$ cat config.mk
export PLATFORM = asap7
export DESIGN_NAME = pipe_ctrl_unit
export DESIGN_NICKNAME = d
export VERILOG_FILES = /design/src/rtl/ctrl_pkg.sv /design/src/rtl/ctrl_decode.sv /design/src/rtl/pipe_ctrl_unit.sv
export SDC_FILE = /design/constraint.sdc
export NUM_CORES = 1
export LEC_CHECK = 0
export BUFFER_PORTS_ARGS = -buffer_cell BUFx2_ASAP7_75t_R
export CORE_ASPECT_RATIO = 0.6
export CORE_MARGIN = 1
export CORE_UTILIZATION = 59
export CORNER = BC
export DETAILED_ROUTE_END_ITERATION = 10
export HOLD_SLACK_MARGIN = 2.0
export PLACE_DENSITY = 0.85
export SETUP_SLACK_MARGIN = 50.0
export SLEW_MARGIN = 10
export SYNTH_ARGS = -nofsm -noshare
export SYNTH_HDL_FRONTEND = slang
export SYNTH_SLANG_ARGS = --single-unit
$ cat constraint.sdc
# times in ps, capacitances in fF
create_clock -name clk -period 340 [get_ports clk]
set_input_delay 51 -clock clk [delete_from_list [all_inputs] [get_ports clk]]
set_output_delay 51 -clock clk [all_outputs]
set_load 2 [all_outputs]
$ cat src/rtl/ctrl_pkg.sv
// Shared encodings and the control-word bundle
// for the 6-stage pipeline main control.
package ctrl_pkg;

  localparam logic [5:0] OP_RTYPE = 6'b000000;
  localparam logic [5:0] OP_LW    = 6'b100011;
  localparam logic [5:0] OP_SW    = 6'b101011;
  localparam logic [5:0] OP_ADDI  = 6'b001000;
  localparam logic [5:0] OP_ANDI  = 6'b001100;
  localparam logic [5:0] OP_ORI   = 6'b001101;
  localparam logic [5:0] OP_BEQ   = 6'b000100;
  localparam logic [5:0] OP_J     = 6'b000010;

  localparam logic [5:0] F_ADD = 6'b100000;
  localparam logic [5:0] F_SUB = 6'b100010;
  localparam logic [5:0] F_AND = 6'b100100;
  localparam logic [5:0] F_OR  = 6'b100101;
  localparam logic [5:0] F_SLT = 6'b101010;
  localparam logic [5:0] F_NOR = 6'b100111;

  localparam int ALU_W = 4;

  localparam logic [ALU_W-1:0] ALU_AND = 4'b0000;
  localparam logic [ALU_W-1:0] ALU_OR  = 4'b0001;
  localparam logic [ALU_W-1:0] ALU_ADD = 4'b0010;
  localparam logic [ALU_W-1:0] ALU_SUB = 4'b0110;
  localparam logic [ALU_W-1:0] ALU_SLT = 4'b0111;
  localparam logic [ALU_W-1:0] ALU_NOR = 4'b1100;

  typedef struct packed {
    logic             reg_write;
    logic             mem_to_reg;
    logic             mem_write;
    logic             mem_read;
    logic             alu_src;
    logic             reg_dst;
    logic             branch;
    logic             jump;
    logic             illegal;
    logic [ALU_W-1:0] alu_ctrl;
  } ctrl_word_t;

  localparam ctrl_word_t CTRL_BUBBLE = '0;

endpackage

$ cat src/rtl/ctrl_decode.sv
// Combinational opcode/funct decoder producing
// the control word and source-register usage.
module ctrl_decode
  import ctrl_pkg::*;
(
  input  logic       valid_i,
  input  logic [5:0] opcode_i,
  input  logic [5:0] funct_i,
  output ctrl_word_t word_o,
  output logic       use_rs_o,
  output logic       use_rt_o
);

  always_comb begin
    word_o   = CTRL_BUBBLE;
    use_rs_o = 1'b0;
    use_rt_o = 1'b0;
    if (valid_i) begin
      unique case (opcode_i)
        OP_RTYPE: begin
          word_o.reg_dst   = 1'b1;
          word_o.reg_write = 1'b1;
          use_rs_o         = 1'b1;
          use_rt_o         = 1'b1;
          unique case (funct_i)
            F_ADD: word_o.alu_ctrl = ALU_ADD;
            F_SUB: word_o.alu_ctrl = ALU_SUB;
            F_AND: word_o.alu_ctrl = ALU_AND;
            F_OR:  word_o.alu_ctrl = ALU_OR;
            F_SLT: word_o.alu_ctrl = ALU_SLT;
            F_NOR: word_o.alu_ctrl = ALU_NOR;
            default: begin
              word_o         = CTRL_BUBBLE;
              word_o.illegal = 1'b1;
              use_rs_o       = 1'b0;
              use_rt_o       = 1'b0;
            end
          endcase
        end
        OP_LW: begin
          word_o.alu_src    = 1'b1;
          word_o.mem_to_reg = 1'b1;
          word_o.reg_write  = 1'b1;
          word_o.mem_read   = 1'b1;
          word_o.alu_ctrl   = ALU_ADD;
          use_rs_o          = 1'b1;
        end
        OP_SW: begin
          word_o.alu_src   = 1'b1;
          word_o.mem_write = 1'b1;
          word_o.alu_ctrl  = ALU_ADD;
          use_rs_o         = 1'b1;
          use_rt_o         = 1'b1;
        end
        OP_ADDI: begin
          word_o.alu_src   = 1'b1;
          word_o.reg_write = 1'b1;
          word_o.alu_ctrl  = ALU_ADD;
          use_rs_o         = 1'b1;
        end
        OP_ANDI: begin
          word_o.alu_src   = 1'b1;
          word_o.reg_write = 1'b1;
          word_o.alu_ctrl  = ALU_AND;
          use_rs_o         = 1'b1;
        end
        OP_ORI: begin
          word_o.alu_src   = 1'b1;
          word_o.reg_write = 1'b1;
          word_o.alu_ctrl  = ALU_OR;
          use_rs_o         = 1'b1;
        end
        OP_BEQ: begin
          word_o.branch   = 1'b1;
          word_o.alu_ctrl = ALU_SUB;
          use_rs_o        = 1'b1;
          use_rt_o        = 1'b1;
        end
        OP_J: begin
          word_o.jump = 1'b1;
        end
        default: begin
          word_o.illegal = 1'b1;
        end
      endcase
    end
  end

endmodule

$ cat src/rtl/pipe_ctrl_unit.sv
// Main pipeline control: D/E control register,
// load shadow chain and load-use stall logic.
module pipe_ctrl_unit
  import ctrl_pkg::*;
#(
  parameter int LOAD_USE_DIST = 2,
  parameter int ALU_CTRL_W    = 4,
  parameter int REG_ADDR_W    = 5
) (
  input  logic                  clk,
  input  logic                  reset,
  input  logic                  valid_d,
  input  logic [5:0]            opcode_d,
  input  logic [5:0]            funct_d,
  input  logic [REG_ADDR_W-1:0] rs_d,
  input  logic [REG_ADDR_W-1:0] rt_d,
  input  logic [REG_ADDR_W-1:0] rd_d,
  input  logic                  stall_ext,
  input  logic                  flush_e_ext,
  output logic                  jump_d,
  output logic                  stall_f,
  output logic                  stall_d,
  output logic                  flush_e,
  output logic                  reg_write_e,
  output logic                  mem_to_reg_e,
  output logic                  mem_write_e,
  output logic                  mem_read_e,
  output logic                  alu_src_e,
  output logic                  branch_e,
  output logic [ALU_CTRL_W-1:0] alu_ctrl_e,
  output logic [REG_ADDR_W-1:0] write_reg_e,
  output logic                  illegal_e
);

  typedef logic [REG_ADDR_W-1:0] reg_t;

  ctrl_word_t dec_w;
  logic       use_rs;
  logic       use_rt;
  reg_t       wr_dec;

  ctrl_word_t cw_q, cw_d;
  reg_t       wr_q, wr_d;

  logic [LOAD_USE_DIST-1:0] pend_q, pend_d;
  reg_t dest_q [LOAD_USE_DIST];
  reg_t dest_d [LOAD_USE_DIST];

  logic hit;
  logic load_use;
  logic unused_e;

  ctrl_decode u_dec (
    .valid_i  (valid_d),
    .opcode_i (opcode_d),
    .funct_i  (funct_d),
    .word_o   (dec_w),
    .use_rs_o (use_rs),
    .use_rt_o (use_rt)
  );

  assign jump_d = dec_w.jump;
  assign wr_dec = dec_w.reg_dst ? rd_d : rt_d;

  // $0 is hardwired, so a load to it is never a hazard
  always_comb begin
    hit = 1'b0;
    for (int k = 0; k < LOAD_USE_DIST; k++) begin
      if (pend_q[k] && dest_q[k] != '0) begin
        if ((use_rs && dest_q[k] == rs_d) ||
            (use_rt && dest_q[k] == rt_d)) begin
          hit = 1'b1;
        end
      end
    end
    load_use = valid_d & ~dec_w.illegal & hit;
  end

  always_comb begin
    cw_d    = cw_q;
    wr_d    = wr_q;
    pend_d  = pend_q;
    dest_d  = dest_q;
    stall_f = 1'b0;
    stall_d = 1'b0;
    flush_e = 1'b0;
    if (reset) begin
      stall_f = 1'b0;
    end else if (stall_ext) begin
      stall_f = 1'b1;
      stall_d = 1'b1;
    end else begin
      for (int k = 1; k < LOAD_USE_DIST; k++) begin
        pend_d[k] = pend_q[k-1];
        dest_d[k] = dest_q[k-1];
      end
      cw_d      = CTRL_BUBBLE;
      wr_d      = '0;
      pend_d[0] = 1'b0;
      dest_d[0] = '0;
      if (flush_e_ext) begin
        flush_e = 1'b1;
      end else if (load_use) begin
        stall_f = 1'b1;
        stall_d = 1'b1;
        flush_e = 1'b1;
      end else begin
        cw_d      = dec_w;
        wr_d      = wr_dec;
        pend_d[0] = dec_w.mem_read;
        dest_d[0] = wr_dec;
      end
    end
  end

  always_ff @(posedge clk) begin
    if (reset) begin
      cw_q   <= CTRL_BUBBLE;
      wr_q   <= '0;
      pend_q <= '0;
      dest_q <= '{default: '0};
    end else begin
      cw_q   <= cw_d;
      wr_q   <= wr_d;
      pend_q <= pend_d;
      dest_q <= dest_d;
    end
  end

  assign reg_write_e  = cw_q.reg_write;
  assign mem_to_reg_e = cw_q.mem_to_reg;
  assign mem_write_e  = cw_q.mem_write;
  assign mem_read_e   = cw_q.mem_read;
  assign alu_src_e    = cw_q.alu_src;
  assign branch_e     = cw_q.branch;
  assign alu_ctrl_e   = ALU_CTRL_W'(cw_q.alu_ctrl);
  assign write_reg_e  = wr_q;
  assign illegal_e    = cw_q.illegal;
  assign unused_e     = cw_q.reg_dst ^ cw_q.jump;

endmodule

==> impl_metrics.tcl, run 1 <==
set metrics [dict create \
    num-fill-cells 237 \
    cts-root-buf "BUFx2" \
    clkPwrFrac 0.257 \
    start_util 0.635 \
    run_status "finished, final reports clean" \
    setup_tns_ps 0 \
    finClkSkew_ps 3.05 \
    internal_power_w 0.000171 \
    final_cell_area_um2 31.1 \
    die-area_um2 76.6 \
    via_count 2184 \
    first_global_vias 1966 \
    p_sw_w 0.0000712 \
    worstPathArrival_ps 240 \
    dr_wl_m3_um 225 \
    synth_area_um2 26.5 \
    core_area_um2 41.7 \
    grt_first_pass_wirelength_um 909 \
    wl_m4_um 84 \
    ys_seq_area_frac 0.231 \
    drc_errors 0 \
    place.gp.congestion 0.531 \
    drtPass1Iterations 4 \
    yosysWarnings 1 \
    hp-class "primary input to flip-flop" \
    final_hold_viol_count 0 \
    layout-drive-gt1-share 0.511 \
    path_clk_slew_ps 28 \
    ant_nets 0 \
    slew_headroom 0.736 \
    insertion_delay_ps 36 \
    synth.distinct_cells 28 \
    final_nets 297 \
    cts_buffers 3 \
    finalSetupViolCount 0 \
    die_w_um 10.7 \
    n_antenna_cell 0 \
    numClockSinks 21 \
    rsz0062_at_grt "yes" \
    ioPinCount 52 \
    syn_inst 218 \
    syn2layout_area_growth_pct 17.5 \
    power_density_nw_per_um2 7780 \
    routedWlPerCell_um 1.92 \
    post_dp_cell_area_um2 30.0 \
    min_period_over_period 0.855 \
    wirelength_m2_um 242 \
    grt_use_total 0.0929 \
    slew_violations 0 \
    maxCapViolCount 0 \
    period_needed_ps 291 \
    synth_nets 250 \
    row_count 18 \
    htreeDepth 1 \
    die_y_um 7.19 \
    first_iter_violations 77 \
    worstPathRequired_ps 289 \
    pwr-share-comb 0.314 \
    vias_per_cell 7.28 \
    clockBufferDepth 2 \
    max_freq_mhz 3440 \
    p_sw_frac 0.294 \
    start_kind "flip-flop" \
    portBuffers 51 \
    place_inst 291 \
    setup.worst_path.class "flip-flop to primary output" \
    worstMarginPinSlew_ps 84.6 \
    dp_hpwl_um 474 \
    grt_overflow 0 \
    power.total_w 0.000242 \
    crit_fanout 4 \
    leakage_nw 21.0 \
    grt_max_degree 22 \
    final_core_util 0.746 \
    worstSetupEndpointType "primary output" \
    fin_cells 300 \
    synth-seq-cells 21 \
    tritoncts "built" \
    power_frac_seq 0.429 \
    wirelength_um 575 \
    vdd_ir_drop_max_uv 2090 \
    avgSynthCellArea_um2 0.122 \
]
-- sequential cells by signal, indices dropped and copies added (netlist names) --
name	flops
dest_q	10
branch_e	1
mem_write_e	1
alu_src_e	1
illegal_e	1
alu_ctrl_e	4
reg_write_e	1
pend_q	2
-- kinds of logic (layout without fill, tap and decap cells) --
group / after synthesis / after routing / synth area share
and+or+nand+nor: 77 / 77 / 0.289
DFF: 21 / 21 / 0.231
AOI/OAI and AO/OA: 53 / 53 / 0.248
adders and majority gates: 1 / 1 / 0.00495
buffers and inverters: 45 / 91 / 0.0991
xor gates and xnor gates: 21 / 21 / 0.127
-- per-layer routing --
metal  share of wire  vias up  track usage
M1                 -      858            -
M2              0.42     1118        0.245
M3              0.39      178        0.150
M4              0.15       30       0.0299
M5             0.040        0       0.0306
M6                 0        0            0
M7                 0        -            0
-- path summary, 6_finish.rpt --
| kind | from | end | slack (ps) | depth (start not counted) |
|---|---|---|---|---|
| max | dest_q[3] | flush_e | 49 | 7 |
| min reg2reg | alu_ctrl_e[2] | alu_ctrl_e[2] | 45 | 2 |
| min | reset | illegal_e | 26 | 2 |
| max reg2reg | dest_q[0] | alu_ctrl_e[0] | 120 | 7 |
-- critical path: stages, from the launching register on --
cell      delay, ps
DFFHQNx2         53
XOR2x2           27
AND5x1           30
AO22x2           20
AO32x2           22
OA21x2           18
OA211x2          19
BUFx3            14
-- synthesized netlist by cell type (all sizes together) --
library cell	n	area (um^2)
MAJ	1	0.131
AO211	6	1.40
AO22	8	1.05
NOR2	6	0.525
AOI21	3	0.350
AO21	13	1.14
OR2	4	0.350
INV	30	1.31
DFFHQN	21	6.12
AO32	4	0.467
AND2	5	0.437
NAND3	1	0.160
AND5	8	0.933
AND4	5	0.525
XOR2	21	3.37
OA211	16	1.87
BUF	15	1.31
AND3	7	0.612
OR4	7	0.729
NAND2	28	2.74
OR3	3	0.262
OR5	2	0.233
NOR3	1	0.160
OA21	3	0.306
-- power groups by stage --
stage | Clock, W | Combinational (W) | Sequential [W]
2_1_floorplan | 0 | 0.0000569 | 0.000105
3_3_place_gp | 0 | 0.0000734 | 0.000107
3_5_place_dp | 0 | 0.0000739 | 0.000107
4_1_cts | 0.0000620 | 0.0000741 | 0.000103
5_1_grt | 0.0000645 | 0.0000788 | 0.000104
6_report | 0.0000622 | 0.0000761 | 0.000104
-- layout by cell type (no fill, tap or decap), types with 4 or more instances in the layout --
master / n
DFFHQNx1: 13
INVx1: 30
NAND2x2: 5
BUFx2: 51
DFFHQNx2: 8
NOR2x1: 6
OA211x2: 16
XOR2x2: 21
AND2x2: 5
AND5x1: 8
BUFx3: 9
AND4x1: 4
AO21x1: 13
OR2x2: 4
AND3x1: 7
NAND2x1: 23
OR4x1: 6
AO211x2: 6
AO22x1: 6
-- timing repair --
action,CTS,global route
hold buffers,0,0
setup buffers,2,3
pin swaps,7,9
hold endpoints to repair,0,0
endpoints found under the setup margin,3,3
gates resized for setup,6,8
-- final cells by class --
cell class / count / area (um^2) / share of cell area
clock buffers: 4 / 0.452 / 0.0145
inverters: 30 / 1.31 / 0.0422
multi-input cells: 152 / 17.8 / 0.571
flip-flops and latches: 21 / 6.24 / 0.200
well taps: 36 / 1.05 / 0.0337
repair buffers: 57 / 4.29 / 0.138
-- stage by stage --
step / worst slack [ps] / hold WS, ps
3_3_place_gp: 58.4 / 43.3
6_report: 49.2 / 25.6
5_1_grt: 45.7 / 25.2
4_1_cts: 49.9 / 25.4
2_1_floorplan: 75.2 / 45.7
3_5_place_dp: 56.8 / 43.6
No activity file was read; power rests on OpenSTA's default activity.
==> run 2, diff against run 1 <==
CTS_BUF_LIST = BUFx16f_ASAP7_75t_R   (was default)
==> run 2 against run 1 <==
First-iteration DRC count down 57%. Combinational power down 0.5%. Non-clock buffer count up 1. Largest power group is now clock.
==> impl_metrics.tcl, run 2 (synthesis results as in run 1) <==
set metrics [dict create \
    p_sw_frac 0.261 \
    layout_commonest_cell "BUFx2" \
    htreeDepth 1 \
    cts-root-buf "BUFx16f" \
    power_frac_seq 0.352 \
    syn2layout_area_growth_pct 19.6 \
    n_antenna_cell 0 \
    clkPwrFrac 0.396 \
    maxCapViolCount 0 \
    start_kind "flip-flop" \
    ioPinCount 52 \
    via_count 2225 \
    row_count 18 \
    final_hold_viol_count 0 \
    drtPass1Iterations 2 \
    finClkSkew_ps 1.41 \
    cts_buffers 3 \
    run_status "finished, final reports clean" \
    hp-class "primary input to flip-flop" \
    core_area_um2 41.7 \
    routedWlPerCell_um 1.94 \
    wirelength_um 585 \
    place_ws_ps 56.8 \
    crit_fanout 4 \
    worstHoldPathCells 2 \
    first_iter_violations 33 \
    dp_hpwl_um 474 \
    die-area_um2 76.6 \
    die_y_um 7.19 \
    period_needed_ps 286 \
    layout-drive-gt1-share 0.502 \
    die_w_um 10.7 \
    tritoncts "built" \
    insertion_delay_ps 29 \
    slew_violations 0 \
    power_density_nw_per_um2 9470 \
    fin_ws_ps 53.8 \
    drc_errors 0 \
    power.total_w 0.000300 \
    mostFrequentLayoutCells "BUFx2, INVx1, NAND2x1" \
    setup.worst_path.class "flip-flop to primary output" \
    final_nets 298 \
    p_sw_w 0.0000784 \
    finalSetupViolCount 0 \
    first_global_vias 1989 \
    grt_max_degree 22 \
    grt_use_total 0.0949 \
    vdd_ir_drop_max_uv 2780 \
    numClockSinks 21 \
    place.gp.congestion 0.531 \
    clockBufferDepth 2 \
    rsz0062_at_grt "no" \
    worstPathArrival_ps 235 \
    cts_hold_buf 0 \
    ant_nets 0 \
    grt_first_pass_wirelength_um 922 \
    worstPathRequired_ps 289 \
    max_flop_register "dest_q" \
    slew_headroom 0.738 \
    num-fill-cells 223 \
    pwr-share-comb 0.252 \
    vias_per_cell 7.39 \
    worstSetupEndpointType "primary output" \
    grt_overflow 0 \
    worstMarginPinSlew_ps 83.8 \
    setup_tns_ps 0 \
    start_util 0.635 \
    internal_power_w 0.000222 \
    leakage_nw 21.6 \
    portBuffers 51 \
    min_period_over_period 0.842 \
    max_freq_mhz 3490 \
    path_clk_slew_ps 8 \
    largest_reg_flops 10 \
    r2r_cells 7 \
]
[run 2: cell count changes in the layout (fill, tap and decap cells not counted)]
cell	before	now
INVx2	0	1
AO22x1	6	8
DFFHQNx2	8	7
BUFx12	1	0
DFFHQNx1	13	14
BUFx3	9	7
BUFx16f	0	3
AO22x2	2	0
[run 2: per-stage QoR]
step,instance area (um^2),hold slack [ps],util,instances
6_report,31.7,35.8,0.760,301
5_1_grt,31.7,36.2,0.760,301
4_1_cts,31.2,35.4,0.747,296
3_5_place_dp,30.0,43.6,0.720,291
3_3_place_gp,30.0,43.3,0.720,291
2_1_floorplan,26.5,45.7,-,218
[run 2: layer usage]
metal	vias to the layer above	GRT usage	wire (um)
M7	-	0	0
M6	0	0	0
M5	0	0.0306	23
M4	30	0.0352	79
M3	176	0.151	233
M2	1159	0.249	248
M1	860	-	-
[run 2: critical path, cell delays in order (launching register included)]
cell	delay (ps)
DFFHQNx1	49
AND5x1	34
NOR2x1	12
AO22x1	25
AO32x2	29
OA21x2	19
OA211x2	22
BUFx2	16
[run 2: final cells by class]
type	count	area (um^2)	share of cell area
Inverter	30	1.31	0.0414
Timing Repair Buffer	58	4.33	0.137
Clock buffer	3	0.962	0.0304
Multi-Input combinational cell	152	17.8	0.560
Tap cell	36	1.05	0.0331
Sequential cell	21	6.23	0.196
Clock inverter	1	0.0583	0.00184
[run 2: power groups by stage]
stage	clock, W	sequential [W]	combinational (W)
3_5_place_dp	0	0.000107	0.0000739
3_3_place_gp	0	0.000107	0.0000734
4_1_cts	0.000119	0.000105	0.0000741
2_1_floorplan	0	0.000105	0.0000569
5_1_grt	0.000122	0.000106	0.0000785
6_report	0.000119	0.000106	0.0000757
[run 2: what timing repair did]
item	4_1_cts	5_1_grt
endpoints found under the setup margin	3	3
resized for setup	2	6
setup buffers	1	5
pin swaps	1	1
[run 2: path summary, 6_finish.rpt]
| kind | startpoint | slack [ps] | end |
|---|---|---|---|
| worst max-delay path | dest_q[8] | 54 | flush_e |
| worst min-delay path | reset | 36 | illegal_e |
| worst max register to register | dest_q[8] | 117 | alu_ctrl_e[0] |
| worst min register to register | alu_ctrl_e[2] | 44 | alu_ctrl_e[2] |
==> run 3, diff against run 2 <==
CORE_UTILIZATION = 49   (was 59)
PLACE_DENSITY = 0.75   (was 0.85)
clock period = 262 ps   (was 340 ps; I/O delays follow)
==> run 3 against run 2 <==
The flow now finishes with violations (setup timing). Count of clock-buffer cells in the layout stayed put. Non-clock buffer count rose by 3. Via count fell by 1.1%. Register-to-register slack got worse by 87 ps. First-iteration DRC count is 24% higher. Utilization fell by 12 points. Cell area up 2.8%. Hold slack lost 11 ps. Largest cell class unchanged. Highest routed layer unchanged.
==> impl_metrics.tcl, run 3 (synthesis results as in run 1) <==
set metrics [dict create \
    run_status "complete, but fails checks" \
    violations "setup timing" \
    syn2layout_area_growth_pct 22.9 \
    min_period_over_period 1.02 \
    start_kind "flip-flop" \
    worstPathRequired_ps 223 \
    maxCapViolCount 0 \
    leakage_nw 22.7 \
    final_nets 302 \
    layout-drive-gt1-share 0.517 \
    power_density_nw_per_um2 11900 \
    wirelength_m2_um 271 \
    routedWlPerCell_um 1.96 \
    drtPass1Iterations 3 \
    vdd_ir_drop_max_uv 5480 \
    die_w_um 11.5 \
    ioPinCount 52 \
    n_antenna_cell 0 \
    grt_use_total 0.0848 \
    die-area_um2 88.4 \
    drc_errors 0 \
    setup_tns_ps -12.5 \
    htreeDepth 1 \
    slew_headroom 0.737 \
    finClkSkew_ps 1.51 \
    numClockSinks 21 \
    grt_overflow 0 \
    rsz0062_at_grt "yes" \
    post_dp_cell_area_um2 30.5 \
    place.gp.congestion 0.544 \
    hp-class "primary input to flip-flop" \
    grt_first_pass_wirelength_um 961 \
    grt_max_degree 22 \
    ant_nets 0 \
    tritoncts "built" \
    die_y_um 7.70 \
    period_needed_ps 268 \
    worstSetupEndpointType "primary output" \
    path_clk_slew_ps 8 \
    max_freq_mhz 3740 \
    insertion_delay_ps 28 \
    largest_reg_flops 10 \
    cts_buffers 3 \
    final_cell_area_um2 32.6 \
    setup.worst_path.class "flip-flop to primary output" \
    mostFrequentLayoutCells "BUFx2, INVx1, NAND2x1" \
    first_iter_violations 41 \
    clockBufferDepth 2 \
    max_flop_register "dest_q" \
    dr_wl_m3_um 233 \
    fin_ws_ps -5.69 \
    slew_violations 0 \
    worstMarginPinSlew_ps 84.0 \
    dp_hpwl_um 498 \
    core_area_um2 51.0 \
    final_hold_viol_count 0 \
    layout_commonest_cell "BUFx2" \
    wirelength_um 607 \
    finalSetupViolCount 3 \
    wl_m4_um 81 \
    start_util 0.519 \
    portBuffers 51 \
    row_count 20 \
    cts_hold_buf 0 \
    via_count 2201 \
    crit_fanout 4 \
    vias_per_cell 7.12 \
    cts-root-buf "BUFx16f" \
    worstPathArrival_ps 228 \
    first_global_vias 1973 \
]
[run 3: cell count changes in the layout (fill, tap and decap cells not counted), moves of 2 or more]
cell    previous run  this run
BUFx2             51        48
AO22x2             0         3
AO22x1             8         5
BUFx3              7        11
NOR2x2             0         2
[run 3: cell type report]
class | count | area (um^2)
clock buffers | 3 | 0.962
clock inverters | 1 | 0.0437
fillers | 271 | 18.5
inverters | 30 | 1.31
multi-input cells | 153 | 18.0
flip-flops and latches | 21 | 6.21
well taps | 40 | 1.17
repair buffers | 61 | 4.87
[run 3: path summary, 6_finish.rpt]
check,from,to,slack [ps],cells past startpoint
worst max-delay path,dest_q[0],flush_e,-6,7
worst min-delay path,reset,illegal_e,25,2
worst max register to register,dest_q[7],dest_q[9],30,9
worst min register to register,alu_ctrl_e[0],alu_ctrl_e[0],44,2
[run 3: critical path: stages (launching register included)]
cell,delay (ps)
DFFHQNx2,49
XOR2x2,28
AND5x1,29
AO22x2,20
AO32x1,21
OA21x2,19
OA211x2,19
BUFx3,14
[run 3: layer usage]
| layer | vias up | part of all wire | global-route usage |
|---|---|---|---|
| M3 | 161 | 0.38 | 0.129 |
| M1 | 869 | - | - |
| M6 | 0 | 0 | 0 |
| M4 | 28 | 0.13 | 0.0332 |
| M2 | 1143 | 0.45 | 0.230 |
| M5 | 0 | 0.035 | 0.0241 |
| M7 | - | 0 | 0 |
[run 3: report_power, final]
part | switching [W] | internal [W]
logic | 0.0000460 | 0.0000540
clock network | 0.0000459 | 0.000105
registers | 0.00000786 | 0.000129
total | 0.0000998 | 0.000289
[run 3: repair_timing]
action,4_1_cts,5_1_grt
gates cloned,1,0
setup endpoints to repair,17,17
pin swaps,18,9
resized for setup,14,4
setup buffers,2,3
[run 3: stage by stage]
step | power, W | hold WS (ps) | worst slack [ps] | utilization | instances
CTS | 0.000387 | 23.7 | -4.96 | 0.629 | 306
floorplan | 0.000211 | 34.0 | 20.7 | - | 218
detailed placement | 0.000236 | 43.6 | 17.0 | 0.598 | 299
global placement | 0.000235 | 43.3 | 19.9 | 0.598 | 299
global route | 0.000395 | 24.6 | -9.74 | 0.638 | 309
finish | 0.000388 | 24.9 | -5.69 | 0.638 | 309
